File: src/rtl/prio_burst_arbiter.sv
// prio_burst_arbiter: registered N-channel arbiter holding a grant for up to MAX_BURST words.
// Define ROUND_ROBIN_EN for rotating priority; without it channel 0 always has highest priority.
module prio_burst_arbiter #(
   parameter int NCH       = 12,
   parameter int MAX_BURST = 16,
   parameter int SELW      = $clog2(NCH),
   parameter int BW        = $clog2(MAX_BURST) + 1
) (
   input  logic            clk,
   input  logic            reset_n,
   input  logic [NCH-1:0]  has_dat,
   input  logic            adv,
   output logic            gnt_valid,
   output logic [NCH-1:0]  sel_oh,
   output logic [SELW-1:0] sel,
   output logic            none,
   output logic [BW-1:0]   burst_cnt
);

   typedef enum logic {IDLE = 1'b0, GRANT = 1'b1} state_t;

   state_t          state_q;
   state_t          state_d;
   logic [NCH-1:0]  sel_oh_d;
   logic [SELW-1:0] sel_d;
   logic            none_d;
   logic [BW-1:0]   cnt_d;
   logic [NCH-1:0]  req;
   logic [NCH-1:0]  masked;
   logic            arb;
   logic            limit;
   logic            drained;
   logic [SELW-1:0] win;
   logic [SELW-1:0] start;
`ifdef ROUND_ROBIN_EN
   logic [SELW-1:0] rr_ptr;
   logic [SELW-1:0] rr_ptr_d;
`endif

   // First set bit of r, searching circularly from index first.
   function automatic logic [SELW-1:0] pick(input logic [NCH-1:0] r, input logic [SELW-1:0] first);
      logic [SELW-1:0] idx;
      logic [SELW-1:0] ci;
      logic            found;
      int              c;
      idx   = '0;
      found = 1'b0;
      for (int i = 0; i < NCH; i++) begin
         c = int'(first) + i;
         if (c >= NCH) c = c - NCH;
         ci = SELW'(c);
         if (!found && r[ci]) begin
            found = 1'b1;
            idx   = ci;
         end
      end
      return idx;
   endfunction

   assign gnt_valid = (state_q == GRANT);
   assign limit     = adv && (burst_cnt == BW'(MAX_BURST - 1));
   assign drained   = !has_dat[sel];

   always_comb begin
      state_d  = state_q;
      sel_oh_d = sel_oh;
      sel_d    = sel;
      none_d   = none;
      cnt_d    = burst_cnt;
      req      = has_dat;
      masked   = has_dat & ~sel_oh;
      arb      = 1'b0;
`ifdef ROUND_ROBIN_EN
      rr_ptr_d = rr_ptr;
      start    = rr_ptr;
`else
      start    = '0;
`endif

      case (state_q)
         IDLE: arb = 1'b1;
         GRANT: begin
            if (limit || drained) begin
               arb = 1'b1;
               // A full burst yields to others, but a sole requester is simply re-granted.
               if (!drained && (|masked)) req = masked;
               // Word is still counted if the grant falls back to IDLE; capped at the limit.
               if (adv && !limit) cnt_d = burst_cnt + BW'(1);
            end else begin
               cnt_d = burst_cnt + BW'(adv);
            end
         end
         default: state_d = IDLE;
      endcase

      win = pick(req, start);
      if (arb) begin
         if (|req) begin
            state_d  = GRANT;
            sel_d    = win;
            sel_oh_d = NCH'(1) << win;
            none_d   = 1'b0;
            cnt_d    = '0;
`ifdef ROUND_ROBIN_EN
            rr_ptr_d = (win == SELW'(NCH - 1)) ? '0 : win + SELW'(1);
`endif
         end else begin
            state_d  = IDLE;
            sel_oh_d = '0;
            none_d   = 1'b1;
         end
      end
   end

   always_ff @(posedge clk or negedge reset_n) begin
      if (!reset_n) begin
         state_q   <= IDLE;
         sel_oh    <= '0;
         sel       <= '0;
         none      <= 1'b1;
         burst_cnt <= '0;
      end else begin
         state_q   <= state_d;
         sel_oh    <= sel_oh_d;
         sel       <= sel_d;
         none      <= none_d;
         burst_cnt <= cnt_d;
      end
   end

`ifdef ROUND_ROBIN_EN
   always_ff @(posedge clk or negedge reset_n) begin
      if (!reset_n) rr_ptr <= '0;
      else          rr_ptr <= rr_ptr_d;
   end
`endif

endmodule
File: config.mk
export PLATFORM = asap7
export DESIGN_NAME = prio_burst_arbiter
export DESIGN_NICKNAME = d
export VERILOG_FILES = /design/src/rtl/prio_burst_arbiter.sv
export SDC_FILE = /design/constraint.sdc
export NUM_CORES = 1
export LEC_CHECK = 0
export BUFFER_PORTS_ARGS = -buffer_cell BUFx2_ASAP7_75t_R
export CELL_PAD_IN_SITES_DETAIL_PLACEMENT = 0
export CELL_PAD_IN_SITES_GLOBAL_PLACEMENT = 1
export CORE_MARGIN = 1
export CORE_UTILIZATION = 40
export CORNER = BC
export CTS_CLUSTER_DIAMETER = 15
export DETAILED_ROUTE_END_ITERATION = 7
export PLACE_DENSITY = 0.81
export SYNTH_ARGS = -nofsm -noshare
export SYNTH_HDL_FRONTEND = slang
export SYNTH_SLANG_ARGS = --single-unit
File: constraint.sdc
# times in ps, capacitances in fF
create_clock -name clk -period 430 [get_ports clk]
set_clock_uncertainty 20 [all_clocks]
set_input_delay 43 -clock clk [delete_from_list [all_inputs] [get_ports clk]]
set_output_delay 43 -clock clk [all_outputs]
set_load 0.5 [all_outputs]
==> results of run 1 <==
logic make-up after synthesis:
logic type	count (synthesis)	synth area share
flops	23	0.339
buf+inv	39	0.0878
compound gates	57	0.268
xor+xnor	1	0.00623
other cells	1	0.00170
simple gates	78	0.297
worst max path at each step:
stage / startpoint / end / slack, ps
2_1_floorplan: burst_cnt[3] / sel_oh[8] / 114
3_3_place_gp: adv / sel_oh[8] / 92
3_5_place_dp: adv / sel_oh[8] / 92
4_1_cts: sel[0] / sel[0] / 93
5_1_grt: sel[0] / sel[0] / 80
6_report: sel[0] / sel[0] / 89
repair_timing:
action	in CTS	in global routing
hold endpoints to repair	22	0
resized for setup	0	0
hold buffers	1	0
per-layer routing:
metal | track usage | share of wire | vias to the layer above
M2 | 0.176 | 0.38 | 1206
M5 | 0.0217 | 0.030 | 0
M7 | 0 | 0 | -
M6 | 0 | 0 | 0
M1 | - | - | 811
M4 | 0.0229 | 0.11 | 28
M3 | 0.157 | 0.48 | 151
cells in the final DEF, fill, tap and decap left out, types with 2 or more instances in the layout:
cell type	instances
INVx2	2
AO33x2	2
OR5x1	5
AOI221x1	2
OR4x2	5
AO32x1	2
AND4x2	3
AND2x2	14
AOI22x1	7
OR2x2	2
NAND2x1	15
TIEHIx1	23
INVx1	29
AO21x1	16
OR3x2	2
OA211x2	3
OAI21x1	8
AOI21x1	2
DFFASRHQNx1	23
NOR3x1	2
AND4x1	7
NOR2x1	3
AND3x1	8
BUFx2	41
OA21x2	7
OR3x1	8
OR4x1	2
area by class of cell:
class | instances | area [um2] | area share
clock buffer | 3 | 0.219 | 0.00713
clock inverter | 1 | 0.0875 | 0.00285
inverter | 31 | 1.39 | 0.0451
multi-input combinational | 136 | 14.7 | 0.480
sequential | 23 | 8.72 | 0.284
tap | 58 | 1.69 | 0.0551
tie | 23 | 1.01 | 0.0328
timing repair buffer | 39 | 2.86 | 0.0931
where the power goes:
| part | switching (mW) | internal, mW |
|---|---|---|
| Sequential | 0.0266 | 0.0830 |
| Clock | 0.0283 | 0.0112 |
| Combinational | 0.135 | 0.101 |
| Total | 0.190 | 0.195 |
per-stage QoR:
| stage | power, mW | hold WS [ps] | cell area (um2) |
|---|---|---|---|
| after floorplan | 0.312 | -2.79 | 26.7 |
| after global placement | 0.347 | 21.4 | 30.3 |
| after detailed placement | 0.347 | 22.3 | 30.3 |
| after CTS | 0.386 | 3.38 | 30.7 |
| after global routing | 0.400 | 2.91 | 30.7 |
| final | 0.385 | 3.07 | 30.7 |
worst max-delay path, delay by kind of cell (launching register included):
kind                   cells  cell delay (ps)
DFF                        1               74
and+or+nand+nor            4              124
buffers and inverters      1               22
AOI/OAI and AO/OA          4               86
registers in the layout, summed over array words and instances (netlist names):
name	count
sel_oh	12
none	1
burst_cnt	5
sel	4
gnt_valid	1
==> flow_summary.json, run 1 <==
{
  "yosys-top-cells-area": "DFFASRHQNx1, AO21x1, NAND2x1, INVx1, AND2x2",
  "cp_slowest_stage_delay_ps": 74,
  "htree_levels": 1,
  "cts_tree": "built",
  "yosysUniqueCellTypes": 41,
  "final_layout_size_suffix_gt1_frac": 0.348,
  "pin_count": 38,
  "final_nets": 272,
  "worst_setup_path_start_kind": "register",
  "setup_viol": 0,
  "synth-seq-area-share": 0.339,
  "synth_top_area_cell": "DFFASRHQNx1",
  "fillers": 374,
  "yosysWarnings": 1,
  "power_density_nw_per_um2": 12500,
  "fin_crit_ps": 341,
  "die_w_um": 10.0,
  "arrival_ps": 347,
  "hold_violations": 0,
  "grt.total_usage": 0.0778,
  "ys.flop_type": "DFFASRHQNx1",
  "r2r_setup_slack_ps": 89,
  "fmax_mhz": 2940,
  "instances_no_fill": 314,
  "rsz0062_at_grt": "false",
  "clk_path_buf_depth": 2,
  "grt_pass1_wl_um": 979,
  "maxSlewHeadroom": 0.696,
  "period_share": 0.792,
  "timing_worst_setup_path_type": "register to register",
  "r2r-end": "sel[0]",
  "dp_slack_ps": 92.5,
  "die-area_um2": 100,
  "clkSlewWorstSetupHoldPaths_ps": 33,
  "drt-m2-wl_um": 237,
  "r2r_cells": 9,
  "setup_ws_ps": 89.4,
  "cts_setup_buffers": 0,
  "grt_pass1_vias": 1974,
  "rows": 29,
  "maxCapViolCount": 0,
  "synth_top_area_share": 0.339,
  "netlist_area_um2": 25.7,
  "antennaDiodeCount": 0,
  "path_max_fanout": 10,
  "port_buffers": 37,
  "wl_um": 632,
  "ys_seq_elements": 23,
  "fin_util": 0.490,
  "post_drt_wl_per_cell_um": 2.01,
  "drc": 0,
  "critPathSlowestCell": "DFFASRHQNx1",
  "placed_cells": 309,
  "async_flop_share": 1.00,
  "core-area_um2": 62.6,
  "clk_latency_ps": 38,
  "hold_class": "primary input to async pin",
  "power_leakage_nw": 14.8,
  "die_h_um": 10.0,
  "outcome": "finished, final reports clean",
  "yosys-top-cells-count": "INVx1, DFFASRHQNx1, AO21x1",
  "root_buffer": "BUFx2",
  "vias": 2196,
  "critPathRequiredTime_ps": 437,
  "m3WireLength_um": 305,
  "grt_max_degree": 24,
  "hpwlAfterDp_um": 498,
  "cts_made_buffers": 3,
  "firstDrtPassIters": 4,
  "timing.setup.tns_ps": 0,
  "netlist_instances": 199,
  "syn_to_final_growth_pct": 19.2,
  "start_util": 0.411,
  "gp_congestion": 0.571,
  "vias_per_cell": 6.99,
  "gr-total-overflow": 0,
  "drt-initial-drc-count": 41,
  "synth.most_common_cell": "INVx1",
  "routed-wl-m4_um": 69,
  "worst_pin_slew_ps": 97.4,
  "endpoint_kind": "register",
  "maxSlewViolCount": 0,
  "peakVddDrop_uv": 3350,
  "worstPathCellList": "INVx2 > AO21x1 > AOI221x1 > OR5x1 > NAND2x1 > AND4x1 > AND2x2 > AOI211x1 > AOI22x1",
  "cts.sinks": 23,
  "syn_avg_cell_area_um2": 0.129,
  "ant_nets": 0,
  "rr_startpoint": "sel[0]"
}
(Power assumes the default switching activity.)
==> inputs of run 2 (changes only) <==
- PLACE_DENSITY: 0.81 -> 0.84
- clock period: 430 -> 305 ps (I/O delays scaled with it)
==> run 2 against run 1 <==
The flow now finishes with violations (negative setup slack). Die area stayed put. Utilization is 7.3 points higher. Clock power is 85% higher. Via count is 8.9% higher. Non-clock buffer count is 45 higher. Routed wire length is 8.1% higher. Cell count is 14% higher. Cell area is 15% higher. Setup slack worse by 94 ps. Largest cell class unchanged. Sequential cell count stayed put. Critical path depth is 2 higher.
==> flow_summary.json, run 2 (synthesis results as in run 1) <==
{
  "hold_violations": 0,
  "pin_count": 38,
  "cp_top_family": "compound AO/OA/AOI/OAI gates",
  "grt_pass1_wl_mm": 1.09,
  "dpl_cell_area_um2": 33.3,
  "r2r-end": "sel_oh[8]",
  "final_layout_size_suffix_gt1_frac": 0.458,
  "endpoint_kind": "register",
  "path_max_fanout": 8,
  "hold_class": "primary input to register",
  "fillers": 365,
  "period_share": 1.02,
  "vias_per_cell": 6.66,
  "grt_max_degree": 23,
  "fmax_mhz": 3230,
  "final_nets": 317,
  "fin_util": 0.563,
  "final_common_cell": "BUFx2",
  "post_drt_wl_per_cell_um": 1.90,
  "rows": 29,
  "r2r_cells": 11,
  "drc": 0,
  "firstDrtPassIters": 3,
  "peakVddDrop_uv": 6200,
  "gp_congestion": 0.559,
  "violations": "negative setup slack",
  "hold_depth": 4,
  "worst_setup_path_start_kind": "register",
  "cts_made_buffers": 3,
  "holdPathEnd": "sel_oh[3]",
  "start_util": 0.411,
  "hpwlAfterDp_um": 551,
  "grt_pass1_vias": 2200,
  "gr-total-overflow": 0,
  "final_area_um2": 35.2,
  "power_density_nw_per_um2": 19000,
  "power_leakage_nw": 19.6,
  "syn_to_final_growth_pct": 36.9,
  "min_from": "has_dat[3]",
  "htree_levels": 1,
  "port_buffers": 37,
  "clk_path_buf_depth": 2,
  "largest_reg_flops": 12,
  "layout_common_cells": "BUFx2, BUFx3, INVx1",
  "top_register": "sel_oh",
  "setup_ws_ps": -4.94,
  "die_w_um": 10.0,
  "top_regs": "sel_oh (12), burst_cnt (5), sel (4)",
  "timing_worst_setup_path_type": "register to register",
  "maxSlewHeadroom": 0.751,
  "antennaDiodeCount": 0,
  "maxCapViolCount": 0,
  "rsz0062_at_grt": "true",
  "register_area_um2": 8.72,
  "r2r_setup_slack_ps": -5,
  "root_buffer": "BUFx2",
  "cp_slowest_stage_delay_ps": 46,
  "multi_input_area_um2": 15.0,
  "die_h_um": 10.0,
  "setup_viol": 4,
  "finalPower_mw": 0.669,
  "worst_pin_slew_ps": 79.8,
  "critPathRequiredTime_ps": 310,
  "arrival_ps": 315,
  "core-area_um2": 62.6,
  "drt-initial-drc-count": 58,
  "crit_cells": 11,
  "wl_um": 683,
  "cp_num_buf_inv": 2,
  "die-area_um2": 100,
  "cts_tree": "built",
  "cts.sinks": 23,
  "maxSlewViolCount": 0,
  "ant_nets": 0,
  "worstPathCellList": "BUFx6f > BUFx6f > NAND2x2 > OA21x2 > AO33x2 > OR3x2 > OR4x2 > OA21x2 > AND4x1 > AOI211x1 > AO22x2",
  "clk_latency_ps": 37,
  "rr_startpoint": "sel[0]",
  "outcome": "complete, but fails checks",
  "vias": 2391,
  "critPathSlowestCell": "DFFASRHQNx1",
  "grt.total_usage": 0.0855,
  "fin_crit_ps": 310,
  "clkSlewWorstSetupHoldPaths_ps": 31
}
[run 2: worst max-delay path by stage]
stage                     slack, ps        end    startpoint
after global routing            -13  sel_oh[8]  burst_cnt[0]
after global placement           -5  sel_oh[8]  burst_cnt[0]
after floorplan                  -3  sel_oh[8]  burst_cnt[0]
after detailed placement        -11  sel_oh[8]  burst_cnt[0]
final                            -5  sel_oh[8]        sel[0]
after CTS                        -3  sel_oh[8]        sel[0]
[run 2: timing repair]
item                                    CTS  global route
setup buffers                             5             2
endpoints found under the setup margin   14            13
cloned                                    0             0
gates resized for setup                   7             4
pin swaps                                14             8
hold buffers                              6             0
endpoints found under the hold margin    24             0
[run 2: final cells by class]
class / count / share of cell area
multi-input combinational: 136 / 0.426
tap: 58 / 0.0480
tie: 23 / 0.0285
sequential: 23 / 0.247
clock buffer: 4 / 0.0128
timing repair buffer: 84 / 0.197
inverter: 31 / 0.0401
[run 2: per-stage QoR]
| step | setup slack, ps | instances | TNS (ps) | hold WS (ps) |
|---|---|---|---|---|
| floorplan | -2.77 | 221 | -7.47 | -15.3 |
| global placement | -5.27 | 342 | -26.8 | 20.1 |
| detailed placement | -10.8 | 342 | -83.8 | 21.2 |
| CTS | -2.58 | 357 | -2.58 | 3.15 |
| global route | -13.0 | 359 | -56.7 | 3.31 |
| finish | -4.94 | 359 | -11.1 | 4.23 |
[run 2: per-layer routing]
metal  track usage  wire length, um  up-vias
M5          0.0204               24        0
M7               0                0        -
M3           0.166              318      204
M1               -                -      900
M2           0.205              243     1260
M4          0.0253               96       27
M6               0                0        0
[run 2: worst min-delay path, delay by kind of cell]
family / cells / cell delay (ps)
AOI/OAI and AO/OA: 2 / 16
buffers and inverters: 1 / 15
and+or+nand+nor: 1 / 14
[run 2: power breakdown]
group          internal [mW]  total [mW]  switching, mW
Combinational          0.223       0.456          0.232
Clock                 0.0358      0.0732         0.0374
Sequential             0.117       0.140         0.0232
==> inputs of run 3 (changes only) <==
- PLACE_DENSITY: 0.84 -> 0.81
- clock period: 305 -> 380 ps (I/O delays scaled with it)
==> run 3 against run 2 <==
The run now ends clean. Via count down 9.5%. Critical path depth down 2. Setup slack better by 41 ps. Global-route usage down 0.83 points. Total power down 35%. Sequential cell count unchanged. Largest power group unchanged.
==> flow_summary.json, run 3 (synthesis results as in run 1) <==
{
  "outcome": "finished, final reports clean",
  "rows": 29,
  "peakVddDrop_uv": 2360,
  "endpoint_kind": "register",
  "top_register": "sel_oh",
  "cts_setup_buffers": 0,
  "r2r_cells": 9,
  "path_max_fanout": 10,
  "dp_slack_ps": 41.5,
  "arrival_ps": 350,
  "post_drt_wl_per_cell_um": 2.01,
  "grt_pass1_vias": 1939,
  "die-area_um2": 100,
  "ant_nets": 0,
  "wl_um": 635,
  "final_nets": 274,
  "power_frac_comb": 0.614,
  "rsz0062_at_grt": "false",
  "hold_violations": 0,
  "largest_reg_flops": 12,
  "p_seq_frac": 0.286,
  "core-area_um2": 62.6,
  "start_util": 0.411,
  "layout_common_cells": "BUFx2, INVx1, DFFASRHQNx1, TIEHIx1, AO21x1",
  "period_share": 0.906,
  "fillers": 389,
  "clk_latency_ps": 38,
  "sw_frac_of_total": 0.494,
  "hold_class": "primary input to async pin",
  "ctsResizeCount": 0,
  "vias": 2164,
  "fin_crit_ps": 344,
  "maxSlewViolCount": 0,
  "clkPwrFrac": 0.100,
  "postCtsHoldBufs": 3,
  "maxSlewHeadroom": 0.702,
  "fmax_mhz": 2910,
  "multi_input_area_um2": 14.7,
  "gr-total-overflow": 0,
  "cts_made_buffers": 3,
  "r2r-end": "sel[0]",
  "grt.total_usage": 0.0772,
  "timing.setup.tns_ps": 0,
  "final_layout_size_suffix_gt1_frac": 0.353,
  "setup_viol": 0,
  "p_int_mw": 0.221,
  "critPathRequiredTime_ps": 385,
  "grt_max_degree": 16,
  "netSwitchingPower_mw": 0.215,
  "hpwlAfterDp_um": 498,
  "r2r_setup_slack_ps": 36,
  "drc": 0,
  "port_buffers": 37,
  "timing_worst_setup_path_type": "register to register",
  "vias_per_cell": 6.85,
  "final_area_um2": 30.8,
  "grt_pass1_wl_um": 966,
  "maxCapViolCount": 0,
  "pin_count": 38,
  "die_h_um": 10.0,
  "clkSlewWorstSetupHoldPaths_ps": 30,
  "gp_congestion": 0.545,
  "htree_levels": 1,
  "power_leakage_nw": 14.9,
  "hold_ws_ps": 4.07,
  "antennaDiodeCount": 0,
  "cts.sinks": 23,
  "final_common_cell": "BUFx2",
  "clk_path_buf_depth": 2,
  "die_w_um": 10.0,
  "rr_startpoint": "sel[0]",
  "dpl_cell_area_um2": 30.3,
  "worst_pin_slew_ps": 95.5,
  "power_density_nw_per_um2": 14100,
  "root_buffer": "BUFx2",
  "top_regs": "sel_oh (12), burst_cnt (5), sel (4)",
  "register_area_um2": 8.72,
  "finalPower_mw": 0.436,
  "syn_to_final_growth_pct": 19.8,
  "cts_tree": "built",
  "firstDrtPassIters": 2,
  "setup_ws_ps": 35.8,
  "drt-initial-drc-count": 29,
  "worst_setup_path_start_kind": "register"
}
-- run 3: metal layers --
metal | track usage | wire, um | vias to the layer above
M7 | 0 | 0 | -
M4 | 0.0241 | 75 | 20
M6 | 0 | 0 | 0
M2 | 0.185 | 246 | 1174
M3 | 0.149 | 297 | 155
M1 | - | - | 815
M5 | 0.0179 | 16 | 0
-- run 3: area by class of cell --
| type | count | share of cell area |
|---|---|---|
| inverters | 31 | 0.0449 |
| clock buffers | 3 | 0.00709 |
| clock inverters | 1 | 0.00284 |
| well taps | 58 | 0.0548 |
| multi-input cells | 136 | 0.478 |
| flip-flops and latches | 23 | 0.283 |
| tie cells | 23 | 0.0326 |
| repair buffers | 41 | 0.0974 |
-- run 3: metrics by stage --
step           utilization  instances
2_1_floorplan            -        221
3_3_place_gp         0.484        309
3_5_place_dp         0.484        309
4_1_cts              0.493        316
5_1_grt              0.493        316
6_report             0.493        316
-- run 3: critical path, stage by stage, from the launching register on --
cell         delay (ps)
DFFASRHQNx1          76
INVx2                23
AO21x1               17
AOI221x1             32
OR5x1                43
NAND2x1              16
AND4x1               41
AND2x2               22
AOI211x1             24
AOI22x1              16
-- run 3: worst max path at each step --
| stage | start | end | slack, ps | cells past startpoint |
|---|---|---|---|---|
| global route | sel[0] | sel_oh[9] | 26 | 9 |
| detailed placement | sel[0] | sel_oh[8] | 42 | 9 |
| global placement | sel[0] | sel_oh[8] | 43 | 9 |
| CTS | sel[0] | sel[0] | 39 | 9 |
| floorplan | burst_cnt[3] | sel_oh[8] | 64 | 11 |
| finish | sel[0] | sel[0] | 36 | 9 |
-- run 3: power by group through the flow --
stage	combinational [mW]	clock [mW]	sequential, mW
2_1_floorplan	0.238	0	0.115
3_3_place_gp	0.268	0	0.127
3_5_place_dp	0.267	0	0.127
4_1_cts	0.268	0.0447	0.124
5_1_grt	0.280	0.0475	0.126
6_report	0.268	0.0434	0.125
